==> src/rtl/flow_bus_serializer.sv <==
// Wide-to-narrow stream serializer: one DATA_NUM-word input beat becomes DATA_NUM
// consecutive narrow output beats, with zero-bubble reload on the last word.
module flow_bus_serializer #(
    parameter int DATA_WIDTH = 8,
    parameter int DATA_NUM   = 2,
    parameter bit LSB_FIRST  = 1'b1,
    parameter bit USE_ENABLE = 1'b0
) (
    input  logic                           clk,
    input  logic                           rst,
    input  logic                           enable,
    output logic                           up_ready,
    input  logic                           up_valid,
    input  logic [DATA_WIDTH*DATA_NUM-1:0] up_data,
    input  logic                           down_ready,
    output logic                           down_valid,
    output logic [DATA_WIDTH-1:0]          down_data,
    output logic                           down_last
);

    localparam int IDX_W = (DATA_NUM > 1) ? $clog2(DATA_NUM) : 1;
    localparam logic [IDX_W-1:0] IDX_LAST = IDX_W'(DATA_NUM - 1);

    typedef enum logic {
        IDLE = 1'b0,
        SEND = 1'b1
    } state_t;

    state_t                          busy;
    state_t                          busy_nxt;
    logic [IDX_W-1:0]                idx;
    logic [IDX_W-1:0]                idx_nxt;
    logic [IDX_W-1:0]                wsel;
    logic [DATA_WIDTH*DATA_NUM-1:0]  hold;
    logic                            en;
    logic                            load;
    logic                            up_xfer;
    logic                            down_xfer;

    assign en         = USE_ENABLE ? enable : 1'b1;
    assign down_last  = (busy == SEND) && (idx == IDX_LAST);
    assign down_valid = en && (busy == SEND);
    // Ready on the last word lets the next wide word load on the same edge.
    assign up_ready   = en && ((busy == IDLE) || (down_last && down_ready));
    assign up_xfer    = up_valid && up_ready;
    assign down_xfer  = down_valid && down_ready;
    assign wsel       = LSB_FIRST ? idx : (IDX_LAST - idx);

    always_comb begin
        down_data = '0;
        for (int i = 0; i < DATA_NUM; i++) begin
            if (int'(wsel) == i) begin
                down_data = hold[i*DATA_WIDTH +: DATA_WIDTH];
            end
        end
    end

    always_comb begin
        busy_nxt = busy;
        idx_nxt  = idx;
        load     = 1'b0;
        if (up_xfer) begin
            load     = 1'b1;
            busy_nxt = SEND;
            idx_nxt  = '0;
        end else if (down_xfer) begin
            if (down_last) begin
                busy_nxt = IDLE;
                idx_nxt  = '0;
            end else begin
                idx_nxt = idx + IDX_W'(1);
            end
        end
    end

    always_ff @(posedge clk) begin
        if (rst) begin
            busy <= IDLE;
            idx  <= '0;
        end else begin
            busy <= busy_nxt;
            idx  <= idx_nxt;
        end
    end

    // Data path carries no reset; contents are only visible while down_valid is high.
    always_ff @(posedge clk) begin
        if (load) begin
            hold <= up_data;
        end
    end

endmodule

==> config.mk <==
export PLATFORM = ihp-sg13g2
export DESIGN_NAME = flow_bus_serializer
export DESIGN_NICKNAME = d
export VERILOG_FILES = /design/src/rtl/flow_bus_serializer.sv
export SDC_FILE = /design/constraint.sdc
export NUM_CORES = 1
export LEC_CHECK = 0
export ABC_AREA = 1
export ABC_CLOCK_PERIOD_IN_PS = 1200
export BUFFER_PORTS_ARGS = -buffer_cell sg13g2_buf_2
export CORE_AREA = 18 18 81 84
export CTS_CLUSTER_DIAMETER = 40
export DETAILED_ROUTE_END_ITERATION = 8
export DIE_AREA = 0 0 99 102
export PLACE_DENSITY_LB_ADDON = 0.08
export SLEW_MARGIN = 5
export SYNTH_ARGS = -nofsm -noshare
export SYNTH_HDL_FRONTEND = slang
export SYNTH_SLANG_ARGS = --single-unit
==> constraint.sdc <==
create_clock -name clk -period 1.2 [get_ports clk]
set_input_delay 0.06 -clock clk [delete_from_list [all_inputs] [get_ports clk]]
set_output_delay 0.06 -clock clk [all_outputs]
set_load 0.005 [all_outputs]
==> ihp-sg13g2_excerpts/config.mk <==
# Excerpt of ihp-sg13g2/config.mk
# The design's config.mk overrides what is set with ?=.
export DONT_USE_CELLS += \
sg13g2_lgcp_1 \
sg13g2_sighold \
sg13g2_slgcp_1 \
sg13g2_dfrbp_2
export MIN_ROUTING_LAYER    ?= Metal2
export MAX_ROUTING_LAYER    ?= Metal5
==> ihp-sg13g2_excerpts/tech.lef <==
# Excerpt of ihp-sg13g2/lef/sg13g2_tech.lef
LAYER Metal1
  TYPE ROUTING ;
  DIRECTION HORIZONTAL ;
  PITCH 0.42 ;
  WIDTH 0.16 ;
END Metal1
LAYER Metal2
  TYPE ROUTING ;
  DIRECTION VERTICAL ;
  PITCH 0.48 ;
  WIDTH 0.20 ;
END Metal2
LAYER Metal3
  TYPE ROUTING ;
  DIRECTION HORIZONTAL ;
  PITCH 0.42 ;
  WIDTH 0.20 ;
END Metal3
LAYER Metal4
  TYPE ROUTING ;
  DIRECTION VERTICAL ;
  PITCH 0.48 ;
  WIDTH 0.20 ;
END Metal4
LAYER Metal5
  TYPE ROUTING ;
  DIRECTION HORIZONTAL ;
  PITCH 0.42 ;
  WIDTH 0.20 ;
END Metal5
# Excerpt of ihp-sg13g2/lef/sg13g2_stdcell.lef
SITE CoreSite
  CLASS CORE ;
  SIZE 0.48 BY 3.78 ;
END CoreSite
==> ihp-sg13g2_excerpts/setRC.tcl <==
# Excerpt of ihp-sg13g2/setRC.tcl
# Resistance in kohm and capacitance in pF, per um of wire. Final timing uses extracted values instead.
set_layer_rc -layer Metal2 -resistance 2.53519E-03 -capacitance 1.69121E-04
set_layer_rc -layer Metal3 -resistance 1.54329E-03 -capacitance 1.82832E-04
set_layer_rc -layer Metal4 -resistance 6.31424E-04 -capacitance 1.66454E-04
set_layer_rc -layer Metal5 -resistance 6.84051E-04 -capacitance 8.57431E-05
set_wire_rc -signal -resistance 2.07259E-03 -capacitance 1.73072E-04
set_wire_rc -clock -resistance 2.48603E-03 -capacitance 1.44812E-04
==> ihp-sg13g2_excerpts/cells.lib <==
/* Parts of the Liberty data used for synthesis and timing (excerpt, values as in the source). It
   holds, for a selection of cell families, the type with the most instances after synthesis (run
   1). It also covers part of the worst setup path after layout (run 1). Some of that path's arcs
   have their delay table, with only the index points near the path's slews and loads. Of an arc's
   conditions, only those that set its delay on the path are kept. The other tables are samples, cut
   to their first index points. Other cells, attributes and tables are omitted. */
/* ihp-sg13g2/lib/sg13g2_stdcell_typ_1p20V_25C.lib */
library (sg13g2_stdcell_typ_1p20V_25C) {
  delay_model : table_lookup;
  capacitive_load_unit (1,pf);
  leakage_power_unit : "1pW";
  time_unit : "1ns";
  voltage_unit : "1V";
  nom_temperature : 25;
  nom_voltage : 1.2;
  operating_conditions (sg13g2_stdcell_typ_1p20V_25C) {
    process : 1;
    temperature : 25;
    voltage : 1.2;
  }
  lu_table_template (TIMING_DELAY_7x7ds1) {
    variable_1 : input_net_transition;
    variable_2 : total_output_net_capacitance;
  }
  power_lut_template (passive_POWER_7x1ds1) {
    variable_1 : input_transition_time;
  }
  cell (sg13g2_buf_1) {
    area : 7.2576;
    pin (X) {
      direction : "output";
      function : "A";
      max_capacitance : 0.3;
      timing () {
        related_pin : "A";
        timing_sense : positive_unate;
        timing_type : combinational;
        cell_rise (TIMING_DELAY_7x7ds1) {
          index_1 ("0.0186, 0.0966, 0.174");
          index_2 ("0.0234, 0.039");
          values ( \
            "0.115315, 0.158891", \
            "0.149228, 0.192875", \
            "0.170779, 0.214343" \
          );
        }
      }
    }
    pin (A) {
      direction : "input";
      capacitance : 0.00226339;
    }
  }
  cell (sg13g2_buf_2) {
    area : 9.072;
    cell_leakage_power : 181.545;
    pin (X) {
      direction : "output";
      function : "A";
      max_capacitance : 0.6;
      timing () {
        related_pin : "A";
        timing_sense : positive_unate;
        timing_type : combinational;
        cell_fall (TIMING_DELAY_7x7ds1) {
          index_1 ("0.0186, 0.0966");
          index_2 ("0.001, 0.0468");
          values ( \
            "0.0610477, 0.122568", \
            "0.0973287, 0.160149" \
          );
        }
      }
    }
    pin (A) {
      direction : "input";
      capacitance : 0.00261926;
    }
  }
  cell (sg13g2_dfrbpq_1) {
    area : 48.9888;
    cell_leakage_power : 510.516;
    pin (Q) {
      direction : "output";
      function : "IQ";
      max_capacitance : 0.3;
      timing () {
        related_pin : "CLK";
        timing_sense : non_unate;
        timing_type : rising_edge;
        cell_rise (TIMING_DELAY_7x7ds1) {
          index_1 ("0.0186, 0.0966");
          index_2 ("0.001, 0.0234");
          values ( \
            "0.156312, 0.221556", \
            "0.193883, 0.259702" \
          );
        }
      }
    }
    pin (CLK) {
      direction : "input";
      capacitance : 0.00276968;
      internal_power () {
        rise_power (passive_POWER_7x1ds1) {
          index_1 ("0.0186, 0.0966");
          values ( \
            "0.0110468, 0.0106605" \
          );
        }
      }
    }
    pin (D) {
      direction : "input";
      capacitance : 0.00141962;
    }
    pin (RESET_B) {
      direction : "input";
      capacitance : 0.00508666;
    }
    ff (IQ,IQN) {
      clear : "RESET_B'";
      clocked_on : "CLK";
      next_state : "D";
    }
  }
  cell (sg13g2_inv_1) {
    area : 5.4432;
    cell_leakage_power : 63.0032;
    pin (Y) {
      direction : "output";
      function : "!(A)";
      max_capacitance : 0.3;
    }
    pin (A) {
      direction : "input";
      capacitance : 0.00286745;
    }
  }
  cell (sg13g2_mux2_1) {
    area : 18.144;
    cell_leakage_power : 246.339;
    pin (X) {
      direction : "output";
      function : "(!S*A0)+(S*A1)";
      max_capacitance : 0.3;
      timing () {
        related_pin : "S";
        timing_sense : negative_unate;
        timing_type : combinational;
        when : "(A0 * !A1)";
        cell_fall (TIMING_DELAY_7x7ds1) {
          index_1 ("0.0186, 0.0966, 0.174, 0.3294");
          index_2 ("0.001, 0.0234");
          values ( \
            "0.138607, 0.204684", \
            "0.171992, 0.237997", \
            "0.193266, 0.259153", \
            "0.223782, 0.289763" \
          );
        }
      }
    }
    pin (A0) {
      direction : "input";
      capacitance : 0.00278055;
    }
    pin (A1) {
      direction : "input";
      capacitance : 0.00288461;
    }
    pin (S) {
      direction : "input";
      capacitance : 0.00505031;
    }
  }
  cell (sg13g2_nand2_2) {
    area : 10.8864;
    cell_leakage_power : 160.595;
    pin (Y) {
      direction : "output";
      function : "!(A*B)";
      max_capacitance : 0.6;
    }
    pin (A) {
      direction : "input";
      capacitance : 0.00559162;
    }
    pin (B) {
      direction : "input";
      capacitance : 0.00571313;
    }
  }
}
[Use of the excerpt's cells after synthesis (run 1)]
Cells by type
  nand2_2: number 23, total area 250.4 sq um
  dfrbpq_1: number 18, total area 881.8 sq um
  mux2_1: number 8, total area 145.2 sq um
  buf_2: number 4, total area 36.3 sq um
  inv_1: number 3, total area 16.3 sq um
  types not in the excerpt (7): number 36, total area 317.5 sq um
  total: number 92, total area 1647.5 sq um

[Worst setup path after layout (run 1), arc by arc]
Extracted parasitics: loads include the wires, and delays are computed at the effective capacitance, not at the whole load.
Start of the path
  path kind: register to output
  launch clock arrival: 0.1853 ns
Arcs
  dfrbpq_1: arc CLK -> Q, edges rise -> rise, input wire delay 0.0000 ns, slew at the input 0.0541 ns, fanout 3, load 0.0129 pF, cell delay 0.2082 ns, arrival at the output 0.3935 ns
  buf_1: arc A -> X, edges rise -> rise, input wire delay 0.0001 ns, slew at the input 0.0613 ns, fanout 5, load 0.0360 pF, cell delay 0.1686 ns, arrival at the output 0.5622 ns
  mux2_1: arc S -> X, edges rise -> fall, input wire delay 0.0006 ns, slew at the input 0.1520 ns, fanout 1, load 0.0052 pF, cell delay 0.1995 ns, arrival at the output 0.7623 ns
  buf_2: arc A -> X, edges fall -> fall, input wire delay 0.0001 ns, slew at the input 0.0407 ns, fanout 1, load 0.0076 pF, cell delay 0.0802 ns, arrival at the output 0.8426 ns
End of the path
  arrival time: 0.8426 ns
  data required time: 1.1400 ns
  slack: 0.2974 ns

==> impl_metrics.env, run 1 <==
export IMPL_status="finished, final reports clean"
export IMPL_yosys_area_top_type_share_pct=53.5
export IMPL_hold_viol=0
export IMPL_antenna_found_initial=0
export IMPL_synth_area_sq_um=1650
export IMPL_worstSetupEndpointType="output pin"
export IMPL_wl_per_cell_um=19.6
export IMPL_postCtsSetupBuffers=0
export IMPL_postSynthAreaPerCell_sq_um=17.9
export IMPL_synth_distinct_cells=12
export IMPL_place_hpwl_mm=2.34
export IMPL_dieArea_sq_um=10100
export IMPL_fin_skew_ns=0.00288
export IMPL_synthFlopType="dfrbpq_1"
export IMPL_min_path_cells=3
export IMPL_cts_root_buffer="buf_2"
export IMPL_taps=0
export IMPL_r2r_slack_ns=0.40
export IMPL_die_h_um=102
export IMPL_synth_compound_area_share_pct=0.551
export IMPL_clkTransAtPathRegs_ns=0.06
export IMPL_post_route_util_pct=52.9
export IMPL_ios=32
export IMPL_use_metal2_pct=11.4
export IMPL_netSwitchingFraction_pct=18.5
export IMPL_fin_setup_tns_ns=0
export IMPL_worst_ir_drop_vdd_mv=7.46
export IMPL_min_delay_start="up_data[11]"
export IMPL_diodes=0
export IMPL_synth_seq_area_share_pct=53.5
export IMPL_synthCells=92
export IMPL_setup_ws_ns=0.297
export IMPL_grt_pass1_wl_mm=4.67
export IMPL_finalSetupViolCount=0
export IMPL_via_per_inst=4.60
export IMPL_required_ns=1.14
export IMPL_synth_most_common_cell="nand2_2"
export IMPL_fin_nets=171
export IMPL_p_int_mw=1.08
export IMPL_metal3_usage_pct=6.73
export IMPL_synth_xor_area_share_pct=0.881
export IMPL_max_freq_mhz=1110
export IMPL_p_sw_mw=0.246
export IMPL_p_seq_share_pct=69.3
export IMPL_grtUsageTotal_pct=4.42
export IMPL_area_growth_syn_to_layout_pct=28.7
export IMPL_drc=0
export IMPL_die_w_um=99
export IMPL_reg2regPathDepth=5
export IMPL_synth_top_area_cell="dfrbpq_1"
export IMPL_synthMuxAreaShare_pct=8.81
export IMPL_worstMarginPinSlew_ns=0.177
export IMPL_rr_endpoint="hold[13]$_DFFE_PP_"
export IMPL_start_util_pct=41.1
export IMPL_cts_sinks=18
export IMPL_synthTopCellsByArea="dfrbpq_1 (54%), nand2_2 (15%), mux2_1 (8.8%), nand3_1 (8.8%), nand2_1 (6.6%)"
export IMPL_yosys_area_share_simple_pct=31.2
export IMPL_pwr_share_comb_pct=14.1
export IMPL_cp_start_kind="flip-flop"
export IMPL_arrival_ns=0.84
export IMPL_critPathKind="reg -> out"
export IMPL_maxSlewViolCount=0
export IMPL_place_gp_congestion=0.472
export IMPL_cts_buffers=5
export IMPL_cellLeakagePower_nw=124
export IMPL_nFillCells=256
export IMPL_yosys_warnings=1
export IMPL_dr_pass1_iters=3
export IMPL_grt_max_degree=9
export IMPL_drt_iter0_drc=43
export IMPL_pre_cts_slack_ns=0.403
export IMPL_port_buffers=30
export IMPL_drive_gt1_share_pct=39.3
export IMPL_cp_max_fo=5
export IMPL_gr_usage_metal4_pct=0
export IMPL_hold_end="hold[11]$_DFFE_PP_"
export IMPL_cap_violations=0
export IMPL_drt_wl_total_mm=2.94
export IMPL_power_density_nw_per_um2=627
export IMPL_cts_tree="built"
export IMPL_antenna_left=0
export IMPL_grt_overflow=0
export IMPL_rsz0062_at_grt="no"
export IMPL_insertion_delay_ns=0.19
export IMPL_period_share_pct=75.2
export IMPL_drv_fanout=0
export IMPL_core_sq_um=4010
export IMPL_period_needed_ns=0.903
export IMPL_clkPwrFrac_pct=16.6
export IMPL_top_usage_layer="Metal2"
export IMPL_synth_comb_area_leader="simple AND/OR/NAND/NOR gates"
export IMPL_clock_path_buffers=2
export IMPL_min_path_type="in -> reg"
export IMPL_ctsHtreeMaxLevel=2
export IMPL_route_vias_total=690
export IMPL_synthTopCellsByCount="nand2_2 (23), dfrbpq_1 (18), nand3_1 (16)"
export IMPL_relSlewSlack_pct=93.0
export IMPL_synth_seq_cells=18
export IMPL_cts_resized=0
export IMPL_grt_pass1_vias=744
export IMPL_row_count=17
export IMPL_worstReg2RegStart="busy$_SDFFE_PP0P_"
cell type report:
| cell class | instances | area (sq um) | share of cell area [%] |
|---|---|---|---|
| sequential | 18 | 882 | 41.6 |
| multi-input combinational | 65 | 682 | 32.2 |
| timing repair buffer | 39 | 354 | 16.7 |
| tie | 18 | 131 | 6.16 |
| clock buffer | 5 | 45.4 | 2.14 |
| inverter | 3 | 16.3 | 0.770 |
| clock inverter | 2 | 10.9 | 0.513 |
power groups by stage:
stage / combinational, mW / sequential (mW) / clock [mW]
after floorplan: 0.118 / 0.927 / 0
after global placement: 0.187 / 0.933 / 0
after detailed placement: 0.189 / 0.935 / 0
after CTS: 0.193 / 0.922 / 0.234
after global routing: 0.213 / 0.926 / 0.264
final: 0.188 / 0.922 / 0.220
critical path: stages, from the launching register on:
cell,delay [ns]
dfrbpq_1,0.21
buf_1,0.17
mux2_1,0.20
buf_2,0.08
kinds of logic after synthesis:
group                  Yosys count
multiplexers                     8
flip-flops                      18
AO/OA/AOI/OAI                    1
other                            1
XOR/XNOR                         1
buffers and inverters            8
AND/OR/NAND/NOR                 55
flip-flops by register name, indices dropped and copies added (netlist names):
name,flops
hold,16
idx,1
busy,1
metrics by stage:
step | area (sq um) | total power, mW | cells | hold WS [ns]
3_5_place_dp | 2050 | 1.12 | 142 | 0.188
5_1_grt | 2120 | 1.40 | 150 | 0.0154
2_1_floorplan | 1770 | 1.05 | 109 | 0.113
6_report | 2120 | 1.33 | 150 | 0.0429
3_3_place_gp | 2050 | 1.12 | 142 | 0.180
4_1_cts | 2120 | 1.35 | 150 | 0.0299
repair_timing:
item                                    CTS  global route
hold endpoints to repair                  1             0
endpoints found under the setup margin    0             0
hold buffers                              1             0
placed cells by master, fill, tap and decap left out:
cell | synthesis | routed
dfrbpq_1 | 18 | 18
nand3_1 | 16 | 16
buf_1 | 0 | 7
dlygate4sd3_1 | 0 | 1
nand2_2 | 23 | 23
nor2b_1 | 1 | 1
a21oi_1 | 1 | 1
mux2_1 | 8 | 8
inv_1 | 3 | 5
nand2_1 | 15 | 15
buf_4 | 0 | 1
xnor2_1 | 1 | 1
tiehi | 1 | 18
buf_2 | 4 | 35
how the worst max path moves through the flow:
stage / slack [ns] / start / end
floorplan: 0.49 / busy$_SDFFE_PP0P_ / hold[2]$_DFFE_PP_
global placement: 0.42 / idx$_SDFFE_PP0P_ / hold[13]$_DFFE_PP_
detailed placement: 0.40 / idx$_SDFFE_PP0P_ / hold[13]$_DFFE_PP_
CTS: 0.27 / idx$_SDFFE_PP0P_ / down_data[4]
global route: 0.21 / idx$_SDFFE_PP0P_ / down_data[4]
finish: 0.30 / idx$_SDFFE_PP0P_ / down_data[7]
metal layers:
layer   routed length [um]  vias up
Metal3                1220        0
Metal5                   0        -
Metal4                   0        0
Metal2                1720      283
Metal1                   -      407
Note: power is estimated with default switching activity, not from simulation.
==> inputs of run 2 (changes only) <==
- ABC_CLOCK_PERIOD_IN_PS: 1200 -> 800
- clock period: 1.2 -> 0.8 ns (I/O delays scaled with it)
==> impl_metrics.env, run 2 (same netlist as run 1, synthesis figures left out) <==
export IMPL_status="finished, violations left"
export IMPL_violations="negative setup slack"
export IMPL_period_needed_ns=0.829
export IMPL_cts_buffers=5
export IMPL_top_regs="hold (16), busy (1), idx (1)"
export IMPL_start_util_pct=41.1
export IMPL_relSlewSlack_pct=93.1
export IMPL_layout_common_cells="buf_2 (35), nand2_2 (29), tiehi (18)"
export IMPL_clkTransAtPathRegs_ns=0.06
export IMPL_cpPeakStageDelay_ns=0.21
export IMPL_power_mw=2.08
export IMPL_drv_fanout=0
export IMPL_critPathKind="reg -> out"
export IMPL_dr_pass1_iters=4
export IMPL_via_per_inst=4.51
export IMPL_dpl_cell_area_sq_um=2080
export IMPL_cellLeakagePower_nw=115
export IMPL_port_buffers=30
export IMPL_hold_viol=0
export IMPL_die_w_um=99
export IMPL_stdcell_count=164
export IMPL_fin_nets=185
export IMPL_worstMarginPinSlew_ns=0.173
export IMPL_worst_ir_drop_vdd_mv=8.92
export IMPL_cp_start_kind="flip-flop"
export IMPL_power_density_nw_per_um2=856
export IMPL_wl_per_cell_um=19.2
export IMPL_drive_gt1_share_pct=44.5
export IMPL_dieArea_sq_um=10100
export IMPL_grtUsageTotal_pct=4.58
export IMPL_drt_metal2_wl_mm=1.92
export IMPL_insertion_delay_ns=0.19
export IMPL_cts_root_buffer="buf_2"
export IMPL_antenna_found_initial=0
export IMPL_top_layer_used="Metal4"
export IMPL_design_area_sq_um=2430
export IMPL_min_path_type="in -> reg"
export IMPL_antenna_left=0
export IMPL_regMostFlops="hold"
export IMPL_grt_pass1_vias=764
export IMPL_grt_overflow=0
export IMPL_ctsHtreeMaxLevel=2
export IMPL_regArea_sq_um=885
export IMPL_timing_critical_path_buf_inv=3
export IMPL_arrival_ns=0.79
export IMPL_largest_reg_flops=16
export IMPL_grt_pass1_wl_mm=4.76
export IMPL_required_ns=0.76
export IMPL_multi_input_area_sq_um=704
export IMPL_core_sq_um=4010
export IMPL_period_share_pct=104
export IMPL_drc=0
export IMPL_path_cells="buf_8 -> buf_16 -> mux2_1 -> buf_2"
export IMPL_r2r_slack_ns=0.06
export IMPL_dr_wl_metal3_mm=1.21
export IMPL_cts_tree="built"
export IMPL_cpMaxStageDelayCell="dfrbpq_2"
export IMPL_maxSlewViolCount=0
export IMPL_drt_wl_total_mm=3.15
export IMPL_drt_iter0_drc=25
export IMPL_place_hpwl_mm=2.38
export IMPL_worstSetupEndpointType="output pin"
export IMPL_post_route_util_pct=60.7
export IMPL_row_count=17
export IMPL_cp_max_fo=6
export IMPL_clock_path_buffers=2
export IMPL_setup_ws_ns=-0.0295
export IMPL_finalSetupViolCount=6
export IMPL_rsz0062_at_grt="yes"
export IMPL_max_freq_mhz=1210
export IMPL_route_vias_total=739
export IMPL_die_h_um=102
export IMPL_mostFrequentLayoutCell="buf_2"
export IMPL_taps=0
export IMPL_nFillCells=225
export IMPL_area_growth_syn_to_layout_pct=47.8
export IMPL_ios=32
export IMPL_cap_violations=0
export IMPL_place_gp_congestion=0.472
export IMPL_diodes=0
export IMPL_fin_skew_ns=0.00343
export IMPL_crit_family="buffers and inverters"
export IMPL_wl_metal4_um=26
export IMPL_dp_cells=142
export IMPL_cts_sinks=18
export IMPL_grt_max_degree=9
==> run 2: cell count changes in the layout (fill, tap and decap cells not counted), sizes merged <==
cell | before | now
buf | 43 | 49
dlygate4sd3 | 1 | 9
==> run 2: metrics by stage <==
stage	TNS, ns	hold WS (ns)	setup WS (ns)
6_report	-0.147	0.0193	-0.0295
4_1_cts	-0.234	0.00580	-0.0498
3_3_place_gp	0	0.158	0.0319
3_5_place_dp	0	0.160	0.0232
2_1_floorplan	0	0.0927	0.0892
5_1_grt	-0.697	0.00207	-0.0960
==> run 2: worst paths after layout <==
kind                     start  cells past startpoint                 end
max reg2reg   idx$_SDFFE_PP0P_                      6  hold[14]$_DFFE_PP_
min reg2reg  hold[7]$_DFFE_PP_                      2   hold[7]$_DFFE_PP_
min                up_data[15]                      3  hold[15]$_DFFE_PP_
max           idx$_SDFFE_PP0P_                      4        down_data[4]
==> run 2: repair_timing <==
item | CTS | global route
cloned | 0 | 0
hold buffers | 1 | 8
pin swaps | 0 | 3
gates resized for setup | 8 | 11
setup buffers | 0 | 6
hold endpoints to repair | 1 | 8
setup endpoints to repair | 10 | 21
==> run 2: routing by layer <==
layer,up-vias,global-route usage (%)
Metal3,6,6.80
Metal4,0,0
Metal1,438,-
Metal5,-,0
Metal2,295,12.0
==> run 2: cell type report <==
| cell class | instances | area share [%] |
|---|---|---|
| sequential | 18 | 36.4 |
| multi-input combinational | 65 | 28.9 |
| timing repair buffer | 53 | 26.3 |
| tie | 18 | 5.37 |
| clock buffer | 5 | 1.86 |
| inverter | 3 | 0.745 |
| clock inverter | 2 | 0.447 |
==> run 2: worst register-to-register path, delay by kind of cell, from the launching register on <==
kind,cells,stage delay [ns]
buffers and inverters,1,0.11
and+or+nand+nor,5,0.31
DFF,1,0.21
==> run 2: power breakdown <==
group / switching [mW] / total (mW) / internal, mW
sequential: 0.0474 / 1.39 / 1.34
combinational: 0.142 / 0.358 / 0.216
clock: 0.205 / 0.336 / 0.132
==> inputs of run 3 (changes only) <==
- RECOVER_POWER: default -> 100
==> impl_metrics.env, run 3 (same netlist as run 1, synthesis figures left out) <==
export IMPL_required_ns=0.76
export IMPL_fin_nets=185
export IMPL_status="finished, violations left"
export IMPL_place_hpwl_mm=2.38
export IMPL_top_regs="hold (16), busy (1), idx (1)"
export IMPL_design_area_sq_um=2430
export IMPL_cts_root_buffer="buf_2"
export IMPL_min_path_type="in -> reg"
export IMPL_die_w_um=99
export IMPL_cts_sinks=18
export IMPL_worstMarginPinSlew_ns=0.173
export IMPL_taps=0
export IMPL_drv_fanout=0
export IMPL_grtUsageTotal_pct=4.58
export IMPL_place_gp_congestion=0.472
export IMPL_worstReg2RegStart="busy$_SDFFE_PP0P_"
export IMPL_start_util_pct=41.1
export IMPL_dieArea_sq_um=10100
export IMPL_area_growth_syn_to_layout_pct=47.5
export IMPL_diodes=0
export IMPL_grt_max_degree=9
export IMPL_power_density_nw_per_um2=857
export IMPL_ctsHtreeMaxLevel=2
export IMPL_r2r_slack_ns=0.04
export IMPL_period_needed_ns=0.829
export IMPL_holdWs_ns=0.0207
export IMPL_relSlewSlack_pct=93.1
export IMPL_drc=0
export IMPL_mostFrequentLayoutCell="buf_2"
export IMPL_worstSetupEndpointType="output pin"
export IMPL_insertion_delay_ns=0.20
export IMPL_grt_pass1_vias=764
export IMPL_via_per_inst=4.48
export IMPL_dr_pass1_iters=4
export IMPL_rsz0062_at_grt="yes"
export IMPL_clock_path_buffers=2
export IMPL_clkTransAtPathRegs_ns=0.06
export IMPL_finalSetupViolCount=6
export IMPL_row_count=17
export IMPL_grt_pass1_wl_mm=4.76
export IMPL_cellLeakagePower_nw=114
export IMPL_max_freq_mhz=1210
export IMPL_hold_viol=0
export IMPL_fin_skew_ns=0.00416
export IMPL_critPathKind="reg -> out"
export IMPL_cts_tree="built"
export IMPL_arrival_ns=0.79
export IMPL_layout_common_cells="buf_2 (35), nand2_2 (28), tiehi (18)"
export IMPL_maxSlewViolCount=0
export IMPL_drive_gt1_share_pct=43.3
export IMPL_ios=32
export IMPL_violations="negative setup slack"
export IMPL_cap_violations=0
export IMPL_core_sq_um=4010
export IMPL_worst_ir_drop_vdd_mv=8.92
export IMPL_startpoint="idx$_SDFFE_PP0P_"
export IMPL_drt_wl_total_mm=3.16
export IMPL_cp_max_fo=6
export IMPL_die_h_um=102
export IMPL_antenna_left=0
export IMPL_drt_iter0_drc=25
export IMPL_period_share_pct=104
export IMPL_cp_start_kind="flip-flop"
export IMPL_fin_setup_tns_ns=-0.148
export IMPL_port_buffers=30
export IMPL_regMostFlops="hold"
export IMPL_nFillCells=227
export IMPL_largest_reg_flops=16
export IMPL_dp_cells=142
export IMPL_wl_per_cell_um=19.3
export IMPL_cts_buffers=5
export IMPL_route_vias_total=734
export IMPL_min_delay_start="up_data[15]"
export IMPL_antenna_found_initial=0
export IMPL_grt_overflow=0
export IMPL_dpl_cell_area_sq_um=2080
export IMPL_stdcell_count=164
export IMPL_setup_ws_ns=-0.0295
export IMPL_power_mw=2.08
==> run 3: changes by cell type in the layout (fill, tap and decap cells not counted) <==
cell      before  now
dfrbpq_1      16   17
dfrbpq_2       2    1
nand2_1        9   10
nand2_2       29   28
==> run 3: layout make-up <==
class                   instances  area, sq um  area share, %
flip-flops and latches         18          884           36.4
clock inverters                 2         10.9          0.448
clock buffers                   5         45.4           1.87
tie cells                      18          131           5.38
inverters                       3         18.1          0.747
multi-input cells              65          700           28.8
repair buffers                 53          640           26.4
==> run 3: path summary, 6_finish.rpt <==
kind / end / cells past startpoint
worst max register to register: hold[14]$_DFFE_PP_ / 5
worst min register to register: hold[3]$_DFFE_PP_ / 2
worst max-delay path: down_data[4] / 4
worst min-delay path: hold[15]$_DFFE_PP_ / 3
==> run 3: critical path, stage by stage (launching register included) <==
cell and delay [ns]:
dfrbpq_2 0.21, buf_8 0.09, buf_16 0.07, mux2_1 0.15
buf_2 0.08
==> run 3: report_power, final <==
group	internal, mW	total, mW	switching [mW]
clock	0.132	0.337	0.205
sequential	1.34	1.39	0.0476
combinational	0.215	0.357	0.141
total	1.69	2.08	0.394
==> run 3: per-layer routing <==
layer / track usage [%] / vias to the layer above / routed length [um]
Metal1: - / 438 / -
Metal5: 0 / - / 0
Metal2: 12.0 / 294 / 1950
Metal4: 0 / 0 / 4
Metal3: 6.80 / 2 / 1210
==> run 3: repair_timing <==
item,in CTS,in global routing
setup buffers,0,6
pin swaps,0,3
endpoints found under the hold margin,1,8
hold buffers,1,8
resized for setup,8,11
setup endpoints to repair,10,21
==> run 3: through the flow <==
step           util [%]  worst slack (ns)
6_report           60.6           -0.0295
5_1_grt            60.6           -0.0960
4_1_cts            55.1           -0.0498
3_5_place_dp       51.8            0.0232
3_3_place_gp       51.8            0.0319
2_1_floorplan         -            0.0892
